### src/rtl/load_unit_pkg.sv
// Shared definitions for the load execution unit: opcodes, error codes, FSM states.
package load_unit_pkg;

  localparam logic [5:0] OP_LB  = 6'h20;
  localparam logic [5:0] OP_LH  = 6'h21;
  localparam logic [5:0] OP_LW  = 6'h23;
  localparam logic [5:0] OP_LBU = 6'h24;
  localparam logic [5:0] OP_LHU = 6'h25;

  localparam logic [1:0] ERR_OK       = 2'b00;
  localparam logic [1:0] ERR_MISALIGN = 2'b01;
  localparam logic [1:0] ERR_OPCODE   = 2'b10;
  localparam logic [1:0] ERR_TIMEOUT  = 2'b11;

  typedef enum logic [1:0] {
    IDLE     = 2'd0,
    CHECK    = 2'd1,
    REQ_WAIT = 2'd2,
    WB       = 2'd3
  } state_t;

  function automatic logic is_load_op(input logic [5:0] op);
    return op inside {OP_LB, OP_LH, OP_LW, OP_LBU, OP_LHU};
  endfunction

endpackage

### src/rtl/load_unit_if.sv
// Data-memory read port shared with the store path: one request, one response.
interface load_unit_if;
  logic        mem_req;
  logic [31:0] mem_addr;
  logic        mem_rvalid;
  logic [31:0] mem_rdata;

  modport master (output mem_req, output mem_addr, input mem_rvalid, input mem_rdata);
  modport slave  (input mem_req, input mem_addr, output mem_rvalid, output mem_rdata);
endinterface

### src/rtl/load_unit_sign_extend.sv
// Sign-extends the 16-bit I-type immediate to 32 bits.
module load_unit_sign_extend (
  input  logic        [15:0] imm,
  output logic signed [31:0] imm_ext
);
  assign imm_ext = {{16{imm[15]}}, imm};
endmodule

### src/rtl/load_unit.sv
// Multi-cycle load unit: address generation, single memory read, byte/half/word
// extraction and register-file writeback.
module load_unit
  import load_unit_pkg::*;
#(
  parameter int unsigned TIMEOUT = 16
) (
  input  logic        clk,
  input  logic        reset,
  input  logic        start,
  input  logic [31:0] instruction,
  input  logic [31:0] Read_data1,
  load_unit_if.master mem,
  output logic        RegWrite,
  output logic [4:0]  Write_register,
  output logic [31:0] Write_data,
  output logic        busy,
  output logic        done,
  output logic [1:0]  error
);

  localparam logic [15:0] TIMEOUT_CNT = 16'(TIMEOUT);

  state_t             state, state_nxt;
  logic        [5:0]  op_q;
  logic        [4:0]  rt_q;
  logic        [15:0] imm_q;
  logic        [31:0] base_q;
  logic signed [31:0] imm_ext;
  logic        [31:0] ea;
  logic        [15:0] cnt_q;
  logic        [31:0] addr_q;
  logic        [1:0]  err_nxt;
  logic               take_data;

  // The rs field was already consumed by register read upstream.
  logic unused_rs_field;
  assign unused_rs_field = ^instruction[25:21];

  function automatic logic misaligned(input logic [5:0] op, input logic [1:0] off);
    return ((op == OP_LW) && (off != 2'b00)) ||
           (((op == OP_LH) || (op == OP_LHU)) && off[0]);
  endfunction

  // Little-endian lane select followed by sign or zero extension.
  function automatic logic [31:0] extract_load(input logic [5:0] op, input logic [1:0] off,
                                               input logic [31:0] rdata);
    logic signed [7:0]  byte_v;
    logic signed [15:0] half_v;
    byte_v = rdata[{off, 3'b000} +: 8];
    half_v = rdata[{off[1], 4'b0000} +: 16];
    case (op)
      OP_LB:   return {{24{byte_v[7]}}, byte_v};
      OP_LBU:  return {24'h0, byte_v};
      OP_LH:   return {{16{half_v[15]}}, half_v};
      OP_LHU:  return {16'h0, half_v};
      default: return rdata;
    endcase
  endfunction

  load_unit_sign_extend u_sext (
    .imm     (imm_q),
    .imm_ext (imm_ext)
  );

  // Address add wraps modulo 2^32.
  assign ea = base_q + imm_ext;

  // Capture the operands of an accepted start; held stable for the whole operation.
  always_ff @(posedge clk) begin
    if (state == IDLE && start) begin
      op_q   <= instruction[31:26];
      rt_q   <= instruction[20:16];
      imm_q  <= instruction[15:0];
      base_q <= Read_data1;
    end
  end

  // FSM state register.
  always_ff @(posedge clk or posedge reset) begin
    if (reset) state <= IDLE;
    else       state <= state_nxt;
  end

  // Next-state logic and the error code to report on entry to WB.
  always_comb begin
    state_nxt = state;
    err_nxt   = ERR_OK;
    take_data = 1'b0;
    case (state)
      IDLE: if (start) state_nxt = CHECK;
      CHECK: begin
        if (!is_load_op(op_q)) begin
          err_nxt   = ERR_OPCODE;
          state_nxt = WB;
        end else if (misaligned(op_q, ea[1:0])) begin
          err_nxt   = ERR_MISALIGN;
          state_nxt = WB;
        end else begin
          state_nxt = REQ_WAIT;
        end
      end
      REQ_WAIT: begin
        // Data arriving on the expiry cycle still counts as a successful load.
        if (mem.mem_rvalid) begin
          take_data = 1'b1;
          state_nxt = WB;
        end else if (cnt_q == TIMEOUT_CNT) begin
          err_nxt   = ERR_TIMEOUT;
          state_nxt = WB;
        end
      end
      WB:      state_nxt = IDLE;
      default: state_nxt = IDLE;
    endcase
  end

  // Request address, wait counter and writeback result registers.
  always_ff @(posedge clk or posedge reset) begin
    if (reset) begin
      addr_q         <= 32'h0;
      cnt_q          <= 16'h0;
      error          <= ERR_OK;
      Write_register <= 5'd0;
      Write_data     <= 32'h0;
    end else begin
      if (state == CHECK) begin
        addr_q <= {ea[31:2], 2'b00};
        cnt_q  <= 16'h0;
      end else if (state == REQ_WAIT) begin
        cnt_q <= cnt_q + 16'd1;
      end
      if (state_nxt == WB) begin
        error          <= err_nxt;
        Write_register <= rt_q;
        if (take_data) Write_data <= extract_load(op_q, ea[1:0], mem.mem_rdata);
      end
    end
  end

  assign mem.mem_req  = (state == REQ_WAIT);
  assign mem.mem_addr = addr_q;
  assign busy         = (state != IDLE);
  assign done         = (state == WB);
  assign RegWrite     = (state == WB) && (error == ERR_OK) && (Write_register != 5'd0);

endmodule
### src/flat_wrapper.sv
// flat-port wrapper written by rule: the top's interface ports become plain ports
module load_unit_flat import load_unit_pkg::*;
#(
  parameter int unsigned TIMEOUT = 16
)
  (clk, reset, start, instruction, Read_data1, RegWrite, Write_register, Write_data, busy, done, error, mem_mem_req, mem_mem_addr, mem_mem_rvalid, mem_mem_rdata);
  load_unit_if mem_i ();
  input  logic clk;
  input  logic reset;
  input  logic start;
  input  logic [31:0] instruction;
  input  logic [31:0] Read_data1;
  output logic RegWrite;
  output logic [4:0] Write_register;
  output logic [31:0] Write_data;
  output logic busy;
  output logic done;
  output logic [1:0] error;
  output wire logic [$bits(mem_i.mem_req)-1:0] mem_mem_req;
  output wire logic [$bits(mem_i.mem_addr)-1:0] mem_mem_addr;
  input wire logic [$bits(mem_i.mem_rvalid)-1:0] mem_mem_rvalid;
  input wire logic [$bits(mem_i.mem_rdata)-1:0] mem_mem_rdata;
  assign mem_mem_req = mem_i.mem_req;
  assign mem_mem_addr = mem_i.mem_addr;
  assign mem_i.mem_rvalid = mem_mem_rvalid;
  assign mem_i.mem_rdata = mem_mem_rdata;
  load_unit #(.TIMEOUT(TIMEOUT)) u_core (.clk(clk), .reset(reset), .start(start), .instruction(instruction), .Read_data1(Read_data1), .mem(mem_i), .RegWrite(RegWrite), .Write_register(Write_register), .Write_data(Write_data), .busy(busy), .done(done), .error(error));
endmodule
### config.mk
export PLATFORM = asap7
export DESIGN_NAME = load_unit_flat
export DESIGN_NICKNAME = d
export VERILOG_FILES = /design/src/rtl/load_unit_pkg.sv /design/src/rtl/load_unit_if.sv /design/src/rtl/load_unit_sign_extend.sv /design/src/rtl/load_unit.sv /design/src/flat_wrapper.sv
export SDC_FILE = /design/constraint.sdc
export NUM_CORES = 1
export LEC_CHECK = 0
export ABC_AREA = 1
export ABC_CLOCK_PERIOD_IN_PS = 440
export BUFFER_PORTS_ARGS = -buffer_cell BUFx2_ASAP7_75t_R
export CORE_MARGIN = 1
export CORE_UTILIZATION = 53
export CORNER = TC
export DETAILED_ROUTE_END_ITERATION = 10
export MAX_ROUTING_LAYER = M5
export PLACE_DENSITY_LB_ADDON = 0.3
export SETUP_SLACK_MARGIN = 10.0
export SYNTH_ARGS = -nofsm -noshare
export SYNTH_HDL_FRONTEND = slang
export SYNTH_SLANG_ARGS = --single-unit
### constraint.sdc
# times in ps, capacitances in fF
create_clock -name clk -period 440 [get_ports clk]
set_input_delay 22 -clock clk [delete_from_list [all_inputs] [get_ports clk]]
set_output_delay 22 -clock clk [all_outputs]
set_load 1 [all_outputs]
==> results of run 1 <==
## layer usage
| metal | vias up | global-route usage |
|---|---|---|
| M1 | 4767 | - |
| M2 | 6235 | 0.251 |
| M3 | 661 | 0.243 |
| M4 | 109 | 0.0244 |
| M5 | 0 | 0.0271 |
| M6 | 0 | - |
| M7 | - | - |
## worst max path at each step
| stage | depth (start not counted) | start | to |
|---|---|---|---|
| 2_1_floorplan | 10 | u_core.imm_q[0]$_DFFE_PP_ | u_core.Write_data[16]$_DFFE_PP0P_ |
| 3_3_place_gp | 9 | u_core.base_q[0]$_DFFE_PP_ | u_core.Write_register[3]$_DFFE_PP0P_ |
| 3_5_place_dp | 9 | u_core.base_q[0]$_DFFE_PP_ | u_core.Write_register[2]$_DFFE_PP0P_ |
| 4_1_cts | 8 | u_core.state[0]$_DFF_PP0_ | u_core.Write_register[4]$_DFFE_PP0P_ |
| 5_1_grt | 8 | u_core.state[0]$_DFF_PP0_ | u_core.Write_register[4]$_DFFE_PP0P_ |
| 6_report | 8 | u_core.state[0]$_DFF_PP0_ | u_core.Write_register[4]$_DFFE_PP0P_ |
## registers in the layout, indices dropped and copies added, names as in the netlist
register / count
u_core.imm_q: 16
u_core.error: 2
u_core.rt_q: 5
u_core.mem.mem_addr: 30
u_core.Write_register: 5
u_core.state: 2
u_core.cnt_q: 16
u_core.Write_data: 32
u_core.base_q: 32
u_core.op_q: 6
## what timing repair did
| item | in CTS | in global routing |
|---|---|---|
| endpoints found under the setup margin | 37 | 0 |
| hold buffers | 255 | 0 |
| setup buffers | 2 | 0 |
| gates resized for setup | 0 | 0 |
| hold endpoints to repair | 133 | 0 |
## through the flow
stage	power, uW	worst slack, ps	TNS [ps]	utilization
after floorplan	2770	15.2	0	-
after global placement	3040	-36.5	-424	0.595
after detailed placement	3060	-44.6	-574	0.595
after CTS	3580	35.1	0	0.681
after global routing	3730	19.9	0	0.681
final	3590	33.8	0	0.681
## cells in the mapped netlist, types with 11 or more instances
| library cell | number | share of area |
|---|---|---|
| BUFx2 | 46 | 0.022 |
| OA21x2 | 34 | 0.023 |
| INVx1 | 212 | 0.062 |
| AOI22x1 | 24 | 0.023 |
| OAI21x1 | 81 | 0.063 |
| DFFHQNx1 | 59 | 0.11 |
| XNOR2x2 | 25 | 0.027 |
| AOI21x1 | 73 | 0.057 |
| XOR2x2 | 49 | 0.052 |
| DFFASRHQNx1 | 87 | 0.22 |
| NOR2x1 | 173 | 0.10 |
| NOR3x1 | 12 | 0.013 |
| AND2x2 | 18 | 0.010 |
| AO21x1 | 110 | 0.064 |
| NAND2x1 | 116 | 0.068 |
| AO32x1 | 11 | 0.0085 |
## logic make-up (layout without fill, tap and decap cells)
| logic type | Yosys count | count (layout) | synth area share |
|---|---|---|---|
| AOI/OAI and AO/OA | 352 | 352 | 0.255 |
| DFF | 146 | 146 | 0.334 |
| buffers and inverters | 275 | 700 | 0.0958 |
| adders and majority gates | 1 | 1 | 0.00136 |
| other | 2 | 89 | 0.000582 |
| and+or+nand+nor | 367 | 367 | 0.229 |
| xor gates and xnor gates | 78 | 78 | 0.0837 |
## critical path: cells and delay by family (launching register included)
kind	cells	cell delay, ps
and+or+nand+nor	4	162
buffers and inverters	2	68
DFF	1	89
AOI/OAI and AO/OA	2	57
## where the power goes
| part | internal, uW | switching, uW |
|---|---|---|
| registers | 676 | 204 |
| logic | 1060 | 1270 |
| clock network | 213 | 164 |
## layout make-up
| type | instances | area (sq um) |
|---|---|---|
| fill | 1397 | 89.6 |
| multi-input combinational | 798 | 85.6 |
| sequential | 146 | 50.2 |
| timing repair buffer | 445 | 33.0 |
| inverter | 223 | 9.94 |
| clock buffer | 24 | 4.42 |
| tie | 89 | 3.89 |
| tap | 124 | 3.62 |
| clock inverter | 8 | 0.991 |
==> results.cfg, run 1 <==
[outcome]
outcome = completed

[setup_path]
start_kind = register
cp.required_ps = 505
criticalPathCategory = reg -> reg
rr_startpoint = u_core.state[0]$_DFF_PP0_
path_cells = INVx3 -> NOR2x2 -> INVx2 -> OR4x1 -> OAI21x1 -> NOR2x1 -> NAND2x1 -> OA21x2
end_kind = register
slowest_delay_ps = 89
crit_arrival_ps = 471
cpMaxStageDelayCell = DFFASRHQNx1
reg2reg_depth = 8
r2r-end = u_core.Write_register[4]$_DFFE_PP0P_
rrSetupSlack_ps = 34
path_max_fanout = 16

[layout]
fin_area_sq_um = 192
antenna_cells = 0
area_delta_synth_final_pct = 27.5
fin_nets = 1821
drive_gt1_frac = 0.371
final_cell_mix = 424 x BUFx2, 211 x INVx1, 173 x NOR2x1
final_common_cell = BUFx2
layout.cells.non_filler = 1857

[sta]
hold_viol = 0
whs_ps = 5.10
slew_viol_final = 0
rsz0062_at_grt = false
setup_violations = 0
clock_skew_ps = 7.23
final.period_utilization = 0.923
slew_headroom = 0.309
post-route-min-period_ps = 406
tightestPinTransition_ps = 221
fmax_mhz = 2460

[place]
dpl_cell_area_sq_um = 167
globalplace.congestion = 0.645
dp_cells = 1568
dp_hpwl_um = 2440
io_buffers = 167

[route]
wl_m2_um = 1150
route.vias.total = 11800
drt_iter0_drc = 202
wl_m4_um = 302
vias_per_cell = 6.34
first_pass_iters = 4
post-route-drc-count = 0
dr.max_layer_used = M5
wl_per_cell_um = 1.73
ant_nets = 0
route.m3.wl_um = 1670
routed_wl_um = 3220

[worst_hold_path]
hold_path_class = in -> reg
min_path_cells = 5
worstHoldEndpoint = u_core.base_q[13]$_DFFE_PP_
min-delay-start = Read_data1[13]

[clock_network]
path_clk_slew_ps = 18
cts_tree = done
clk_latency_ps = 87
cts_buffer_depth = 2
cts_buffers = 17
clock_sinks = 146
htree_levels = 4
root_buffer = BUFx4

[floorplanning]
die_w_um = 18.8
num_rows = 62
die_h_um = 18.8
ioPinCount = 175
die_area_sq_um = 355
start_util = 0.534
design.core.area_sq_um = 281

[global_route]
grtUsageTotal = 0.147
grt_pass1_vias = 11200
grt-ovfl-total = 0
grt_first_pass_wirelength_um = 5270
grt_max_degree = 80

[synthesis]
synth_top_flop_cell = DFFASRHQNx1
synth-seq-cells = 146
ys_types = 41
syn-cell-area_sq_um = 150
async_reset_ff_frac = 0.596
yosys_warnings = 1
yosysSeqAreaShare = 0.334
syn_inst = 1221
avgSynthCellArea_sq_um = 0.123

[power_and_ir_drop]
p_leak_uw = 0.142
powerDensity_nw_per_um2 = 18700
ir_drop_uv = 7950

[job]
drv_cap = 0
Power figures use the tool's default switching activity.
==> run 2, diff against run 1 <==
--- a/config.mk
+++ b/config.mk
@@ -8,9 +8,11 @@
 export ABC_AREA = 1
 export ABC_CLOCK_PERIOD_IN_PS = 440
 export BUFFER_PORTS_ARGS = -buffer_cell BUFx2_ASAP7_75t_R
+export CORE_ASPECT_RATIO = 1.2
 export CORE_MARGIN = 1
 export CORE_UTILIZATION = 53
 export CORNER = TC
+export CTS_CLUSTER_SIZE = 10
 export DETAILED_ROUTE_END_ITERATION = 10
 export MAX_ROUTING_LAYER = M5
 export PLACE_DENSITY_LB_ADDON = 0.3
==> run 2 against run 1 <==
  * Clock-buffer cell count shrank 2
  * Sequential power down 0.9%
  * Sequential cell count stayed put
  * Core utilization shrank 0.21 points
  * Sequential share of layout area barely moved
  * Maximum frequency rose by 0.98%
  * Register-to-register slack improved by 4 ps
  * Combinational power hardly changed
  * Wire length increased by 2.9%
==> results.cfg, run 2 (synthesis gave the netlist of run 1 again) <==
[outcome]
outcome = completed

[layout]
final_common_cell = BUFx2
final_cell_mix = 423 x BUFx2, 211 x INVx1, 173 x NOR2x1
antenna_cells = 0
postLayoutCoreUtil = 0.679
fill_cells = 1457
fin_nets = 1817
drive_gt1_frac = 0.370
layout.cells.non_filler = 1865
area_delta_synth_final_pct = 27.3

[global_route]
use_m3 = 0.259
m2_usage = 0.246
grt_pass1_vias = 11300
grt-busiest-layer = M3
grt_max_degree = 88
m4_usage = 0.0240
grt_first_pass_wirelength_um = 5400
grt-ovfl-total = 0
grtUsageTotal = 0.152

[floorplanning]
ioPinCount = 175
die_area_sq_um = 355
start_util = 0.534
design.core.area_sq_um = 282
die_h_um = 20.4
num_rows = 68
die_w_um = 17.4

[setup_path]
crit_family = simple AND/OR/NAND/NOR gates
path_max_fanout = 16
crit_arrival_ps = 467
slowest_delay_ps = 86
end_kind = register
r2r-end = u_core.Write_register[0]$_DFFE_PP0P_
crit_buf_inv = 2
path_cells = INVx3 -> NOR2x2 -> INVx2 -> OR4x1 -> OAI21x1 -> NOR2x1 -> NAND2x1 -> OA21x2
criticalPathCategory = reg -> reg
rr_startpoint = u_core.state[0]$_DFF_PP0_
cpMaxStageDelayCell = DFFASRHQNx1
cp.required_ps = 505
start_kind = register
rrSetupSlack_ps = 38
reg2reg_depth = 8

[route]
ant_nets = 0
first_pass_iters = 4
drt_iter0_drc = 182
post-route-drc-count = 0
wl_per_cell_um = 1.77
routed_wl_um = 3310
route.vias.total = 11700
vias_per_cell = 6.29

[worst_hold_path]
hold_path_class = in -> reg
worstHoldEndpoint = u_core.Write_data[10]$_DFFE_PP0P_
min-delay-start = mem_mem_rdata[10]
min_path_cells = 5

[sta]
slew_viol_final = 0
post-route-min-period_ps = 402
clock_skew_ps = 6.38
tns_ps = 0
rsz0062_at_grt = false
tightestPinTransition_ps = 287
slew_headroom = 0.102
final.period_utilization = 0.914
setup_violations = 0
setup_slack_ps = 37.7
fmax_mhz = 2490
hold_viol = 0

[clock_network]
htree_levels = 4
cts_tree = done
clock_sinks = 146
clk_latency_ps = 86
root_buffer = BUFx4
cts_buffer_depth = 2
cts_buffers = 17
path_clk_slew_ps = 16

[job]
drv_cap = 0

[place]
dp_hpwl_um = 2460
io_buffers = 167
globalplace.congestion = 0.658
dp_cells = 1577
dp_slack_ps = -19.1

[power_and_ir_drop]
ir_drop_uv = 6640
powerDensity_nw_per_um2 = 18700
p_total_uw = 3580
p_leak_uw = 0.141
[run 2: cell types whose count changed in the layout (fill, tap and decap cells not counted), sizes merged]
cell,previous run,this run
INV,230,233
CKINVDC,1,0
BUF,469,463
[run 2: worst max path at each step]
| stage | cells past startpoint | startpoint | to | slack, ps |
|---|---|---|---|---|
| 2_1_floorplan | 10 | u_core.imm_q[0]$_DFFE_PP_ | u_core.Write_data[16]$_DFFE_PP0P_ | 15 |
| 3_3_place_gp | 10 | u_core.base_q[0]$_DFFE_PP_ | u_core.Write_register[3]$_DFFE_PP0P_ | -14 |
| 3_5_place_dp | 10 | u_core.base_q[0]$_DFFE_PP_ | u_core.Write_register[0]$_DFFE_PP0P_ | -19 |
| 4_1_cts | 8 | u_core.state[0]$_DFF_PP0_ | u_core.Write_register[0]$_DFFE_PP0P_ | 41 |
| 5_1_grt | 8 | u_core.state[0]$_DFF_PP0_ | u_core.Write_register[0]$_DFFE_PP0P_ | 21 |
| 6_report | 8 | u_core.state[0]$_DFF_PP0_ | u_core.Write_register[0]$_DFFE_PP0P_ | 38 |
[run 2: cell type report]
| type | count | area [sq um] | area share |
|---|---|---|---|
| multi-input cells | 798 | 85.6 | 0.447 |
| flip-flops and latches | 146 | 50.2 | 0.262 |
| repair buffers | 441 | 32.7 | 0.171 |
| inverters | 223 | 9.96 | 0.0521 |
| clock buffers | 22 | 4.07 | 0.0213 |
| well taps | 136 | 3.97 | 0.0207 |
| tie cells | 89 | 3.89 | 0.0204 |
| clock inverters | 10 | 0.904 | 0.00473 |
[run 2: routing by layer]
layer,vias to the layer above,wire (um)
M6,0,0
M1,4759,-
M7,-,0
M3,598,1770
M4,121,260
M2,6247,1140
M5,0,138
[run 2: metrics by stage]
stage | cell area (sq um) | hold slack (ps)
3_3_place_gp | 168 | 42.8
6_report | 191 | 6.65
4_1_cts | 191 | 1.64
5_1_grt | 191 | 0.295
2_1_floorplan | 154 | 30.2
3_5_place_dp | 168 | 42.8
[run 2: repair_timing]
item	4_1_cts	5_1_grt
hold buffers	254	0
endpoints found under the setup margin	8	0
gates resized for setup	0	0
endpoints found under the hold margin	98	0
setup buffers	2	0
[run 2: worst min-delay path, delay by kind of cell]
| kind | cells | cell delay, ps |
|---|---|---|
| AOI/OAI and AO/OA | 2 | 35 |
| and+or+nand+nor | 1 | 12 |
| buffers and inverters | 2 | 35 |
[run 2: where the power goes]
part	leakage, uW	switching (uW)	internal, uW
sequential	0.0286	196	677
clock	0.00703	165	199
combinational	0.106	1290	1050
total	0.141	1650	1930
